$ cat config.mk
export PLATFORM = asap7
export DESIGN_NAME = led_mode_sequencer_flat
export DESIGN_NICKNAME = d
export VERILOG_FILES = /design/src/rtl/led_mode_sequencer_pkg.sv /design/src/rtl/led_mode_sequencer_if.sv /design/src/rtl/led_mode_sequencer_psw_debounce.sv /design/src/rtl/led_mode_sequencer.sv /design/src/flat_wrapper.sv
export SDC_FILE = /design/constraint.sdc
export NUM_CORES = 1
export LEC_CHECK = 0
export BUFFER_PORTS_ARGS = -buffer_cell BUFx2_ASAP7_75t_R
export CAP_MARGIN = 20
export CORE_MARGIN = 1
export CORE_UTILIZATION = 40
export CORNER = TC
export CTS_CLUSTER_SIZE = 14
export DETAILED_ROUTE_END_ITERATION = 6
export GPL_ROUTABILITY_DRIVEN = 0
export GPL_TIMING_DRIVEN = 0
export PLACE_DENSITY = 0.55
export SYNTH_ARGS = -nofsm -noshare
export SYNTH_HDL_FRONTEND = slang
export SYNTH_HIERARCHICAL = 1
export SYNTH_MINIMUM_KEEP_SIZE = 0
export SYNTH_SLANG_ARGS = --single-unit
$ cat constraint.sdc
# times in ps, capacitances in fF
create_clock -name CLK -period 820 [get_ports CLK]
set_clock_uncertainty 5 [all_clocks]
set_input_delay 41 -clock CLK [delete_from_list [all_inputs] [get_ports CLK]]
set_output_delay 41 -clock CLK [all_outputs]
set_load 5 [all_outputs]
$ cat src/rtl/led_mode_sequencer_pkg.sv
// rtl/led_mode_sequencer_pkg.sv - mode encodings, initial patterns and PWM width for the LED sequencer
package led_seq_pkg;

    localparam logic [1:0] MODE_CHASE_L = 2'd0;
    localparam logic [1:0] MODE_CHASE_R = 2'd1;
    localparam logic [1:0] MODE_BLINK   = 2'd2;
    localparam logic [1:0] MODE_BAR     = 2'd3;

    localparam int PWM_CNT_W = 8;
    localparam int MAX_LED   = 32;

    // Pattern loaded on entry to a mode (active-high, bit 0 is the first LED)
    function automatic logic [MAX_LED-1:0] init_pat(input logic [1:0] mode, input int n_led);
        logic [MAX_LED-1:0] v;
        v = '0;
        case (mode)
            MODE_CHASE_L: v = MAX_LED'(1);
            MODE_CHASE_R: v = MAX_LED'(1) << (n_led - 1);
            default:      v = '0;
        endcase
        return v;
    endfunction

endpackage

$ cat src/rtl/led_mode_sequencer_if.sv
// rtl/led_mode_sequencer_if.sv - push-button input and LED/mode/step outputs of the sequencer
interface led_mode_sequencer_if #(
    parameter int N_LED = 6
);
    logic             PSW;
    logic [N_LED-1:0] LED;
    logic [1:0]       MODE;
    logic             STEP;

    modport master (output PSW, input LED, MODE, STEP);
    modport slave  (input PSW, output LED, MODE, STEP);
endinterface

$ cat src/rtl/led_mode_sequencer_psw_debounce.sv
// rtl/led_mode_sequencer_psw_debounce.sv - PSW synchronizer, debounce counter and press pulse
module psw_debounce #(
    parameter int DEBOUNCE_CYC = 270_000
) (
    input  logic CLK,
    input  logic ARST_N,
    input  logic i_psw,
    output logic o_press
);
    localparam int DB_W = $clog2(DEBOUNCE_CYC);

    logic            r_sync1;
    logic            r_sync2;
    logic            r_db;
    logic [DB_W-1:0] r_cnt;
    logic            r_press;

    // Counter only runs while the synced level disagrees with the accepted level
    always_ff @(posedge CLK or negedge ARST_N) begin
        if (!ARST_N) begin
            r_sync1 <= 1'b1;
            r_sync2 <= 1'b1;
            r_db    <= 1'b1;
            r_cnt   <= '0;
            r_press <= 1'b0;
        end else begin
            r_sync1 <= i_psw;
            r_sync2 <= r_sync1;
            r_press <= 1'b0;
            if (r_sync2 == r_db) begin
                r_cnt <= '0;
            end else if (r_cnt == DB_W'(DEBOUNCE_CYC - 1)) begin
                r_db    <= r_sync2;
                r_cnt   <= '0;
                r_press <= ~r_sync2;
            end else begin
                r_cnt <= r_cnt + DB_W'(1);
            end
        end
    end

    assign o_press = r_press;

endmodule

$ cat src/rtl/led_mode_sequencer.sv
// rtl/led_mode_sequencer.sv - LED bank mode FSM, step prescaler and pattern register; optional PWM dimming under LED_SEQ_PWM_EN
module led_mode_sequencer
    import led_seq_pkg::*;
#(
    parameter int STEP_DIV     = 4_000_000,
    parameter int DEBOUNCE_CYC = 270_000,
    parameter int N_LED        = 6,
    parameter int PWM_DUTY     = 128
) (
    input  logic                 CLK,
    input  logic                 ARST_N,
    led_mode_sequencer_if.slave  seq_bus
);
    localparam int DIV_W = $clog2(STEP_DIV);

    if (STEP_DIV < 2 || DEBOUNCE_CYC < 2 || N_LED < 2 || N_LED > MAX_LED ||
        PWM_DUTY < 0 || PWM_DUTY > 256) begin : g_bad_param
        $error("led_mode_sequencer: parameter out of range");
    end

    logic [DIV_W-1:0] r_div;
    logic [1:0]       r_mode;
    logic [N_LED-1:0] r_pat;
    logic             w_press;
    logic             w_tick;
    logic [1:0]       w_next_mode;
    logic [N_LED-1:0] w_init;
    logic [N_LED-1:0] w_step_pat;

    psw_debounce #(.DEBOUNCE_CYC(DEBOUNCE_CYC)) u_psw_debounce (
        .CLK     (CLK),
        .ARST_N  (ARST_N),
        .i_psw   (seq_bus.PSW),
        .o_press (w_press)
    );

    assign w_tick      = (r_div == DIV_W'(STEP_DIV - 1));
    assign w_next_mode = r_mode + 2'd1;
    assign w_init      = N_LED'(init_pat(w_next_mode, N_LED));

    always_comb begin
        w_step_pat = r_pat;
        case (r_mode)
            MODE_CHASE_L: w_step_pat = {r_pat[N_LED-2:0], r_pat[N_LED-1]};
            MODE_CHASE_R: w_step_pat = {r_pat[0], r_pat[N_LED-1:1]};
            MODE_BLINK:   w_step_pat = ~r_pat;
            default:      w_step_pat = (&r_pat) ? '0 : {r_pat[N_LED-2:0], 1'b1};
        endcase
    end

    // A press restarts the step period so the new mode always gets a full first step
    always_ff @(posedge CLK or negedge ARST_N) begin
        if (!ARST_N) begin
            r_div  <= '0;
            r_mode <= MODE_CHASE_L;
            r_pat  <= N_LED'(1);
        end else if (w_press) begin
            r_div  <= '0;
            r_mode <= w_next_mode;
            r_pat  <= w_init;
        end else begin
            r_div <= w_tick ? '0 : r_div + DIV_W'(1);
            if (w_tick) begin
                r_pat <= w_step_pat;
            end
        end
    end

    assign seq_bus.STEP = w_tick & ~w_press;
    assign seq_bus.MODE = r_mode;

`ifdef LED_SEQ_PWM_EN
    logic [PWM_CNT_W-1:0] r_pwm_cnt;
    logic                 r_pwm_on;
    logic [N_LED-1:0]     r_led;

    always_ff @(posedge CLK or negedge ARST_N) begin
        if (!ARST_N) begin
            r_pwm_cnt <= '0;
            r_pwm_on  <= 1'b0;
            r_led     <= ~N_LED'(1);
        end else begin
            r_pwm_cnt <= r_pwm_cnt + PWM_CNT_W'(1);
            r_pwm_on  <= (int'(r_pwm_cnt) < PWM_DUTY);
            r_led     <= ~(r_pat & {N_LED{r_pwm_on}});
        end
    end

    assign seq_bus.LED = r_led;
`else
    assign seq_bus.LED = ~r_pat;
`endif

endmodule

$ cat src/flat_wrapper.sv
// flat-port wrapper written by rule: the top's interface ports become plain ports
module led_mode_sequencer_flat import led_seq_pkg::*;
#(
    parameter int STEP_DIV     = 4_000_000,
    parameter int DEBOUNCE_CYC = 270_000,
    parameter int N_LED        = 6,
    parameter int PWM_DUTY     = 128
)
  (CLK, ARST_N, seq_bus_PSW, seq_bus_LED, seq_bus_MODE, seq_bus_STEP);
  led_mode_sequencer_if #(.N_LED(N_LED)) seq_bus_i ();
  input  logic CLK;
  input  logic ARST_N;
  input wire logic [$bits(seq_bus_i.PSW)-1:0] seq_bus_PSW;
  output wire logic [$bits(seq_bus_i.LED)-1:0] seq_bus_LED;
  output wire logic [$bits(seq_bus_i.MODE)-1:0] seq_bus_MODE;
  output wire logic [$bits(seq_bus_i.STEP)-1:0] seq_bus_STEP;
  assign seq_bus_i.PSW = seq_bus_PSW;
  assign seq_bus_LED = seq_bus_i.LED;
  assign seq_bus_MODE = seq_bus_i.MODE;
  assign seq_bus_STEP = seq_bus_i.STEP;
  led_mode_sequencer #(.STEP_DIV(STEP_DIV), .DEBOUNCE_CYC(DEBOUNCE_CYC), .N_LED(N_LED), .PWM_DUTY(PWM_DUTY)) u_core (.CLK(CLK), .ARST_N(ARST_N), .seq_bus(seq_bus_i));
endmodule
==> impl_metrics.toml, run 1 <==
[outcome]
status = "finished, final reports clean"

[global_routing]
grt_pass1_vias = 2434
grt_max_degree = 54
grt.overflow.total = 0
grt_pass1_wl_um = 1140
track_usage_pct = 5.78

[critical_path]
timing.rr.start = "u_core/r_div[0]"
cp.depth = 6
crit_chain = "OR5x1 -> BUFx3 -> OR3x1 -> NOR2x1 -> AND2x2 -> BUFx2"
critPathTopFamily = "simple AND/OR/NAND/NOR gates"
crit_arrival_ps = 356
crit_slowest_cell = "DFFASRHQNx1"
r2r_cells = 7
reg2reg_to = "u_core/r_div[19]"
timing_worst_setup_path_type = "reg -> out"
r2r_slack_ps = 481
start_kind = "flop"
crit_fanout = 7
slowest_delay_ps = 84
worstPathBufferInverterCount = 2
cp.required_ps = 774
cp-end-kind = "output port"

[timing]
hold_violations = 0
drv_slew = 0
timing.hold.ws_ps = 19.2
finalCriticalPeriod_ps = 402
rsz0062_at_grt = "no"
post-route-period-util_pct = 49.0
slew_headroom_pct = 23.2
worst_slack_ps = 418
fin_tns_setup_ps = 0
fmax_mhz = 2490
tightest_slew_ps = 246
setup_violations = 0

[synthesis]
ys.flop_type = "DFFASRHQNx1"
ys_types = 34
syn_inst = 267
synth_comb_area_leader = "simple AND/OR/NAND/NOR gates"
synth_area_um2 = 40.9
avgSynthCellArea_um2 = 0.153
synth-xor-area-share_pct = 5.53
yosysSeqAreaShare_pct = 49.1
synth_seq_cells = 53
synth-adder-area-share_pct = 0
synthArstFlopShare_pct = 100
synth-simple-area-share_pct = 25.3
synth_compound_area_share_pct = 14.8
synth_warnings = 34

[floorplanning]
die_width_um = 12.1
io_pins = 12
row_count = 37
initial_core_util_pct = 40.8
die-area_um2 = 147
die_h_um = 12.1
core-area_um2 = 100

[detailed_routing]
firstDrtPassIters = 2
vias_per_cell = 6.36
route.vias.total = 2631
drc = 0
avgRoutedWirePerCell_um = 1.61
detail-route-antenna-nets = 0
dr.first_iter.drc_count = 110
routed_wl_um = 667

[cts]
cts_buffer_depth = 2
cts.repair.resized = 0
postCtsSetupBuffers = 0
clock-root-buffer = "BUFx2"
cts_buffers = 5
h-tree-depth = 2
path_clk_slew_ps = 47
clock_sinks = 53
cts_tree = "done"
hold_buffers = 2
worstSkewPairLatency_ps = 59

[worst_hold_path]
hold_end = "u_core/u_psw_debounce/r_sync1"
min_from = "seq_bus_PSW"
hold_class = "in -> reg"
hold_depth = 4

[pwr]
finalPower_mw = 0.0833
power.leakage_nw = 34.7
ir_drop_mv = 0.790
p_per_area_nw_per_um2 = 1780

[layout]
n_antenna_cell = 0
fillers = 532
regArea_um2 = 20.1
fin_nets = 342
area_growth_pct = 14.7
multi_input_area_um2 = 18.7
drive_gt1_share_pct = 27.4

[job]
cap_violations = 0

[placement]
io_buffers = 11
hpwlAfterDp_um = 466
dp_slack_ps = 490
-- cells by family (layout without fill, tap and decap cells) --
kind of cell / count (synthesis) / count (layout)
buf+inv: 37 / 59
flops: 53 / 53
other cells: 2 / 53
xor+xnor: 14 / 14
simple gates: 111 / 111
compound gates: 50 / 50
-- placed cells by master, fill, tap and decap left out, types with 7 or more instances in the layout --
cell | netlist | final
OR2x2 | 8 | 8
OR4x1 | 13 | 13
OA21x2 | 9 | 9
OAI21x1 | 17 | 17
TIEHIx1 | 2 | 53
DFFASRHQNx1 | 53 | 53
AND2x2 | 18 | 18
BUFx2 | 6 | 27
INVx1 | 27 | 27
NAND2x1 | 10 | 10
OR3x1 | 18 | 18
XOR2x2 | 7 | 7
AND3x1 | 25 | 25
-- registers in the layout, indices dropped and copies added, names as in the netlist --
register / cells
u_core/r_pat: 6
u_core/r_div: 22
u_core/u_psw_debounce/r_sync1: 1
u_core/seq_bus.MODE: 2
u_core/u_psw_debounce/r_sync2: 1
u_core/u_psw_debounce/r_db: 1
u_core/u_psw_debounce/r_cnt: 19
u_core/u_psw_debounce/o_press: 1
-- layer usage --
metal	GRT usage, %	vias to the layer above	wire, um
M3	11.8	75	343
M5	1.31	0	9
M6	0	0	0
M7	0	-	0
M1	-	1020	-
M2	13.8	1528	279
M4	1.24	8	34
-- synth_stat cells (3+ instances only) --
cell	count	area, um2
NAND2x1	10	0.875
XOR2x2	7	1.12
AO32x1	4	0.467
OAI21x1	17	1.98
OR3x1	18	1.57
OR2x2	8	0.700
OR4x1	13	1.33
DFFASRHQNx1	53	20.1
INVx1	27	1.18
AOI21x1	4	0.467
OR5x1	5	0.583
AO21x1	5	0.437
XNOR2x2	6	0.962
OA21x2	9	0.919
BUFx2	6	0.437
AND3x1	25	2.19
BUFx3	3	0.262
OA211x2	5	0.583
NOR2x1	6	0.525
AND2x2	18	1.57
-- worst max-delay path by stage --
| stage | startpoint | endpoint | slack [ps] |
|---|---|---|---|
| after floorplan | u_core/r_div[0] | u_core/r_div[19] | 500 |
| after global routing | u_core/r_div[0] | seq_bus_STEP | 404 |
| final | u_core/r_div[0] | seq_bus_STEP | 418 |
| after global placement | u_core/r_div[0] | seq_bus_STEP | 489 |
| after detailed placement | u_core/r_div[0] | seq_bus_STEP | 490 |
| after CTS | u_core/r_div[0] | seq_bus_STEP | 416 |
-- layout make-up --
type                    instances  area share (%)
repair buffers                 14            2.18
clock buffers                   7            1.09
well taps                      74            4.60
flip-flops and latches         53            42.8
multi-input cells             175            39.9
clock inverters                 1           0.187
plain buffers                  10            1.80
tie cells                      53            4.94
inverters                      27            2.52
-- per-stage QoR --
step	area (um2)	cells	util, %
floorplan	43.1	318	-
global placement	46.1	403	45.9
detailed placement	46.1	403	45.9
CTS	46.8	413	46.7
global route	46.9	414	46.7
finish	46.9	414	46.7
-- worst register-to-register path, stage by stage (launching register included) --
cell and delay (ps):
DFFASRHQNx1 84, OR5x1 53, BUFx3 26, OR4x1 42, BUFx6f 24, OR3x1 37, XOR2x2 35, AND2x2 19
-- report_power, final --
part           internal [mW]  total [mW]  switching [mW]
combinational        0.00125     0.00535         0.00407
sequential            0.0439      0.0445        0.000655
clock                0.00926      0.0334          0.0242
total                 0.0544      0.0833          0.0289
Note: power is estimated with default switching activity, not from simulation.
==> run 2, diff against run 1 <==
==> constraint.sdc (replaced) <==
# times in ps, capacitances in fF
create_clock -name CLK -period 370 [get_ports CLK]
set_clock_uncertainty 5 [all_clocks]
set_input_delay 18.5 -clock CLK [delete_from_list [all_inputs] [get_ports CLK]]
set_output_delay 18.5 -clock CLK [all_outputs]
set_load 5 [all_outputs]
==> run 2 against run 1 <==
  * Worst setup slack worse by 400 ps
  * Cell count is 1.7% higher
  * Routed wire length rose by 1.0%
  * Cell area up 1.3%
  * Sequential share of layout area down 0.54 points
  * Non-clock buffer count grew 7
  * Critical path type unchanged
  * Count of clock-buffer cells in the layout unchanged
  * Largest power group unchanged
  * Clock power increased by 120%
  * Worst hold slack lost 23 ps
  * The flow now finishes with violations (hold timing)
==> impl_metrics.toml, run 2 (synthesized netlist as in run 1, its figures left out) <==
[critical_path]
cp-end-kind = "output port"
start_kind = "flop"
crit_arrival_ps = 330
cp.required_ps = 347
crit_fanout = 7
timing_worst_setup_path_type = "reg -> out"

[timing]
fin_tns_setup_ps = 0
fmax_mhz = 2830
rsz0062_at_grt = "no"
hold_violations = 11
finalCriticalPeriod_ps = 353
post-route-period-util_pct = 95.4
setup_violations = 0
timing.hold.ws_ps = -3.81
tightest_slew_ps = 245
drv_slew = 0
slew_headroom_pct = 23.4

[pwr]
power.leakage_nw = 36.1
ir_drop_mv = 1.75
p_per_area_nw_per_um2 = 3890

[layout]
regArea_um2 = 20.1
area_growth_pct = 16.1
fin_nets = 349
postLayoutCellArea_um2 = 47.5
largest_register = "u_core/r_div"
final_cell_mix = "53 x DFFASRHQNx1, 53 x TIEHIx1, 28 x BUFx2, 27 x INVx1, 25 x AND3x1"
top_regs = "u_core/r_div x22, u_core/u_psw_debounce/r_cnt x19, u_core/r_pat x6"
multi_input_area_um2 = 18.7
final_util_pct = 47.3
n_antenna_cell = 0
fillers = 531
drive_gt1_share_pct = 28.8
largest_reg_flops = 22

[global_routing]
grt_pass1_vias = 2463
use_m2_pct = 13.9
grt.overflow.total = 0
grt_max_degree = 54
use_m3_pct = 12.0
grt.m4_usage_pct = 1.24
grt_pass1_wl_um = 1150
grt_busiest_layer = "M2"
track_usage_pct = 5.83

[floorplanning]
die_h_um = 12.1
core-area_um2 = 100
die_width_um = 12.1
initial_core_util_pct = 40.8
die-area_um2 = 147
row_count = 37
io_pins = 12

[worst_hold_path]
hold_class = "in -> async"

[detailed_routing]
vias_per_cell = 6.34
detail-route-antenna-nets = 0
drc = 0
avgRoutedWirePerCell_um = 1.60
dr.first_iter.drc_count = 112
routed_wl_um = 674
route.vias.total = 2670
firstDrtPassIters = 2

[cts]
clock-root-buffer = "BUFx2"
path_clk_slew_ps = 47
cts_buffer_depth = 2
cts.repair.resized = 0
h-tree-depth = 2
clock_sinks = 53
cts_buffers = 5
worstSkewPairLatency_ps = 59
cts_tree = "done"

[outcome]
violations = "hold timing"
status = "finished with violations"

[placement]
io_buffers = 11
hpwlAfterDp_um = 466
placed_area_um2 = 46.1

[job]
cap_violations = 0
[run 2: worst max-delay path: stages (launching register included)]
cell and delay [ps]:
DFFASRHQNx1 75, OR5x1 47, BUFx3 26, OR3x1 48, NOR2x1 23, AND2x2 24
BUFx2 27
[run 2: path summary, 6_finish.rpt]
kind / slack (ps) / cells past startpoint / startpoint / endpoint
min in group CLK: 14 / 5 / seq_bus_PSW / u_core/u_psw_debounce/r_sync1
worst max-delay path: 17 / 6 / u_core/r_div[3] / seq_bus_STEP
max in group asynchronous: 270 / 1 / ARST_N / u_core/u_psw_debounce/r_db
worst max register to register: 47 / 7 / u_core/r_div[3] / u_core/r_div[19]
worst min register to register: 40 / 1 / u_core/u_psw_debounce/r_sync1 / u_core/u_psw_debounce/r_sync2
worst min-delay path: -4 / 1 / ARST_N / u_core/r_div[0]
[run 2: per-layer routing]
layer / up-vias / wire (um)
M1: 1034 / -
M2: 1549 / 281
M3: 79 / 347
M4: 8 / 36
M5: 0 / 9
M6: 0 / 0
M7: - / 0
[run 2: per-stage QoR]
step,instances,setup WS [ps],power (mW),hold WS [ps]
final,421,16.9,0.185,-3.81
after global routing,421,4.49,0.192,1.91
after global placement,403,41.6,0.114,18.9
after CTS,418,0.576,0.187,0.935
after detailed placement,403,39.6,0.114,19.0
after floorplan,318,50.4,0.110,-13.2
[run 2: repair_timing]
action	CTS	global route
hold buffers	4	0
setup endpoints to repair	1	1
hold endpoints to repair	1	0
setup buffers	3	3
[run 2: area by class of cell]
class | instances | area share [%]
Timing Repair Buffer | 21 | 3.41
Buffer | 10 | 1.78
Inverter | 27 | 2.49
Clock inverter | 1 | 0.184
Multi-Input combinational cell | 175 | 39.3
Sequential cell | 53 | 42.3
Tap cell | 74 | 4.54
Tie cell | 53 | 4.88
Clock buffer | 7 | 1.07
[run 2: power breakdown]
group	switching [mW]	internal (mW)
Sequential	0.00145	0.0972
Combinational	0.00908	0.00290
Clock	0.0536	0.0205
Total	0.0641	0.121
==> run 3, diff against run 2 <==
--- a/config.mk
+++ b/config.mk
@@ -10,6 +10,7 @@
 export CORE_MARGIN = 1
 export CORE_UTILIZATION = 40
 export CORNER = TC
+export CTS_BUF_LIST = BUFx8_ASAP7_75t_R
 export CTS_CLUSTER_SIZE = 14
 export DETAILED_ROUTE_END_ITERATION = 6
 export GPL_ROUTABILITY_DRIVEN = 0
@@ -20,3 +21,4 @@
 export SYNTH_HIERARCHICAL = 1
 export SYNTH_MINIMUM_KEEP_SIZE = 0
 export SYNTH_SLANG_ARGS = --single-unit
+export TNS_END_PERCENT = 50
==> run 3 against run 2 <==
  * The run now ends clean
  * Maximum frequency shrank 2.3%
  * Critical path depth unchanged
  * Non-clock buffer count shrank 5
  * Critical endpoint unchanged
  * Largest cell class unchanged
  * Largest power group is now the clock network
==> impl_metrics.toml, run 3 (synthesized netlist as in run 1, its figures left out) <==
[critical_path]
timing_worst_setup_path_type = "reg -> out"
reg2reg_to = "u_core/r_div[19]"
critPathTopFamily = "simple AND/OR/NAND/NOR gates"
r2r_cells = 7
worstPathBufferInverterCount = 2
crit_arrival_ps = 338
crit_chain = "OR5x1 -> BUFx3 -> OR3x1 -> NOR2x1 -> AND2x2 -> BUFx2"
cp-end-kind = "output port"
slowest_delay_ps = 75
start_kind = "flop"
timing.rr.start = "u_core/r_div[0]"
cp.required_ps = 347
r2r_slack_ps = 37
crit_fanout = 7
crit_slowest_cell = "DFFASRHQNx1"

[cts]
h-tree-depth = 2
path_clk_slew_ps = 19
cts_buffer_depth = 2
cts.repair.resized = 0
worstSkewPairLatency_ps = 50
cts_tree = "done"
clock_sinks = 53
cts_buffers = 5
clock-root-buffer = "BUFx8"

[detailed_routing]
vias_per_cell = 6.39
dr.first_iter.drc_count = 86
detail-route-antenna-nets = 0
firstDrtPassIters = 4
avgRoutedWirePerCell_um = 1.62
route.vias.total = 2659
routed_wl_um = 675
drc = 0

[floorplanning]
die_h_um = 12.1
initial_core_util_pct = 40.8
io_pins = 12
die-area_um2 = 147
die_width_um = 12.1
core-area_um2 = 100
row_count = 37

[job]
cap_violations = 0

[placement]
hpwlAfterDp_um = 466
io_buffers = 11
dp.cells = 403

[layout]
area_growth_pct = 16.2
drive_gt1_share_pct = 27.2
top_regs = "u_core/r_div x22, u_core/u_psw_debounce/r_cnt x19, u_core/r_pat x6"
fin_nets = 344
largest_reg_flops = 22
final_cell_mix = "53 x DFFASRHQNx1, 53 x TIEHIx1, 29 x INVx1, 25 x AND3x1, 20 x BUFx2"
largest_register = "u_core/r_div"
n_antenna_cell = 0
layoutNonFillerInstCount = 416

[global_routing]
grt.overflow.total = 0
track_usage_pct = 5.87
grt_max_degree = 54
grt_pass1_wl_um = 1150
grt_pass1_vias = 2480

[timing]
hold_violations = 0
post-route-period-util_pct = 97.6
slew_headroom_pct = 23.2
fin_tns_setup_ps = 0
fmax_mhz = 2770
tightest_slew_ps = 246
drv_slew = 0
finalCriticalPeriod_ps = 361
setup_violations = 0

[outcome]
status = "finished, final reports clean"

[pwr]
power.leakage_nw = 35.9
ir_drop_mv = 1.70
p_per_area_nw_per_um2 = 4530

[worst_hold_path]
hold_class = "in -> async"
run 3: final cells by class:
type	count	area [um2]
plain buffers	10	0.846
multi-input cells	175	18.7
tie cells	53	2.32
fillers	529	52.8
clock inverters	3	0.175
well taps	74	2.16
flip-flops and latches	53	20.1
inverters	27	1.18
repair buffers	16	1.20
clock buffers	5	0.875
run 3: how the worst max path moves through the flow:
stage                          startpoint               end  slack, ps  cells after the start
after floorplan           u_core/r_div[0]  u_core/r_div[19]         50                      7
after global placement    u_core/r_div[0]  u_core/r_div[19]         42                      7
after detailed placement  u_core/r_div[0]  u_core/r_div[19]         40                      7
after CTS                 u_core/r_div[0]      seq_bus_STEP          6                      6
after global routing      u_core/r_div[0]      seq_bus_STEP       -0.8                      6
final                     u_core/r_div[0]      seq_bus_STEP          9                      6
run 3: metal layers:
layer  vias to the layer above  share of wire (%)  GRT usage (%)  wire length (um)
M6                           0                  0              0                 0
M1                        1024                  -              -                 -
M3                          76                 52           12.2               353
M2                        1552                 41           13.7               279
M4                           7                4.9           1.32                33
M5                           0                1.3           1.40                 9
M7                           -                  0              0                 0
run 3: report_power, final:
group          leakage [nW]  switching, mW  internal (mW)
registers              7.77        0.00146         0.0983
clock network          1.35         0.0551         0.0487
logic                  26.8        0.00904        0.00276
total                  35.9         0.0656          0.150
run 3: metrics by stage:
step	power [mW]	hold WS (ps)	worst slack, ps	util [%]	area (um2)
2_1_floorplan	0.110	-13.2	50.4	-	43.1
3_3_place_gp	0.114	18.9	41.6	45.9	46.1
3_5_place_dp	0.114	19.0	39.6	45.9	46.1
4_1_cts	0.218	13.1	6.17	47.2	47.4
5_1_grt	0.223	12.8	-0.775	47.4	47.5
6_report	0.215	8.87	8.76	47.4	47.5
run 3: timing repair:
action                                 CTS  global route
setup buffers                            0             2
setup endpoints to repair                0             1
endpoints found under the hold margin    1             0
hold buffers                             3             0
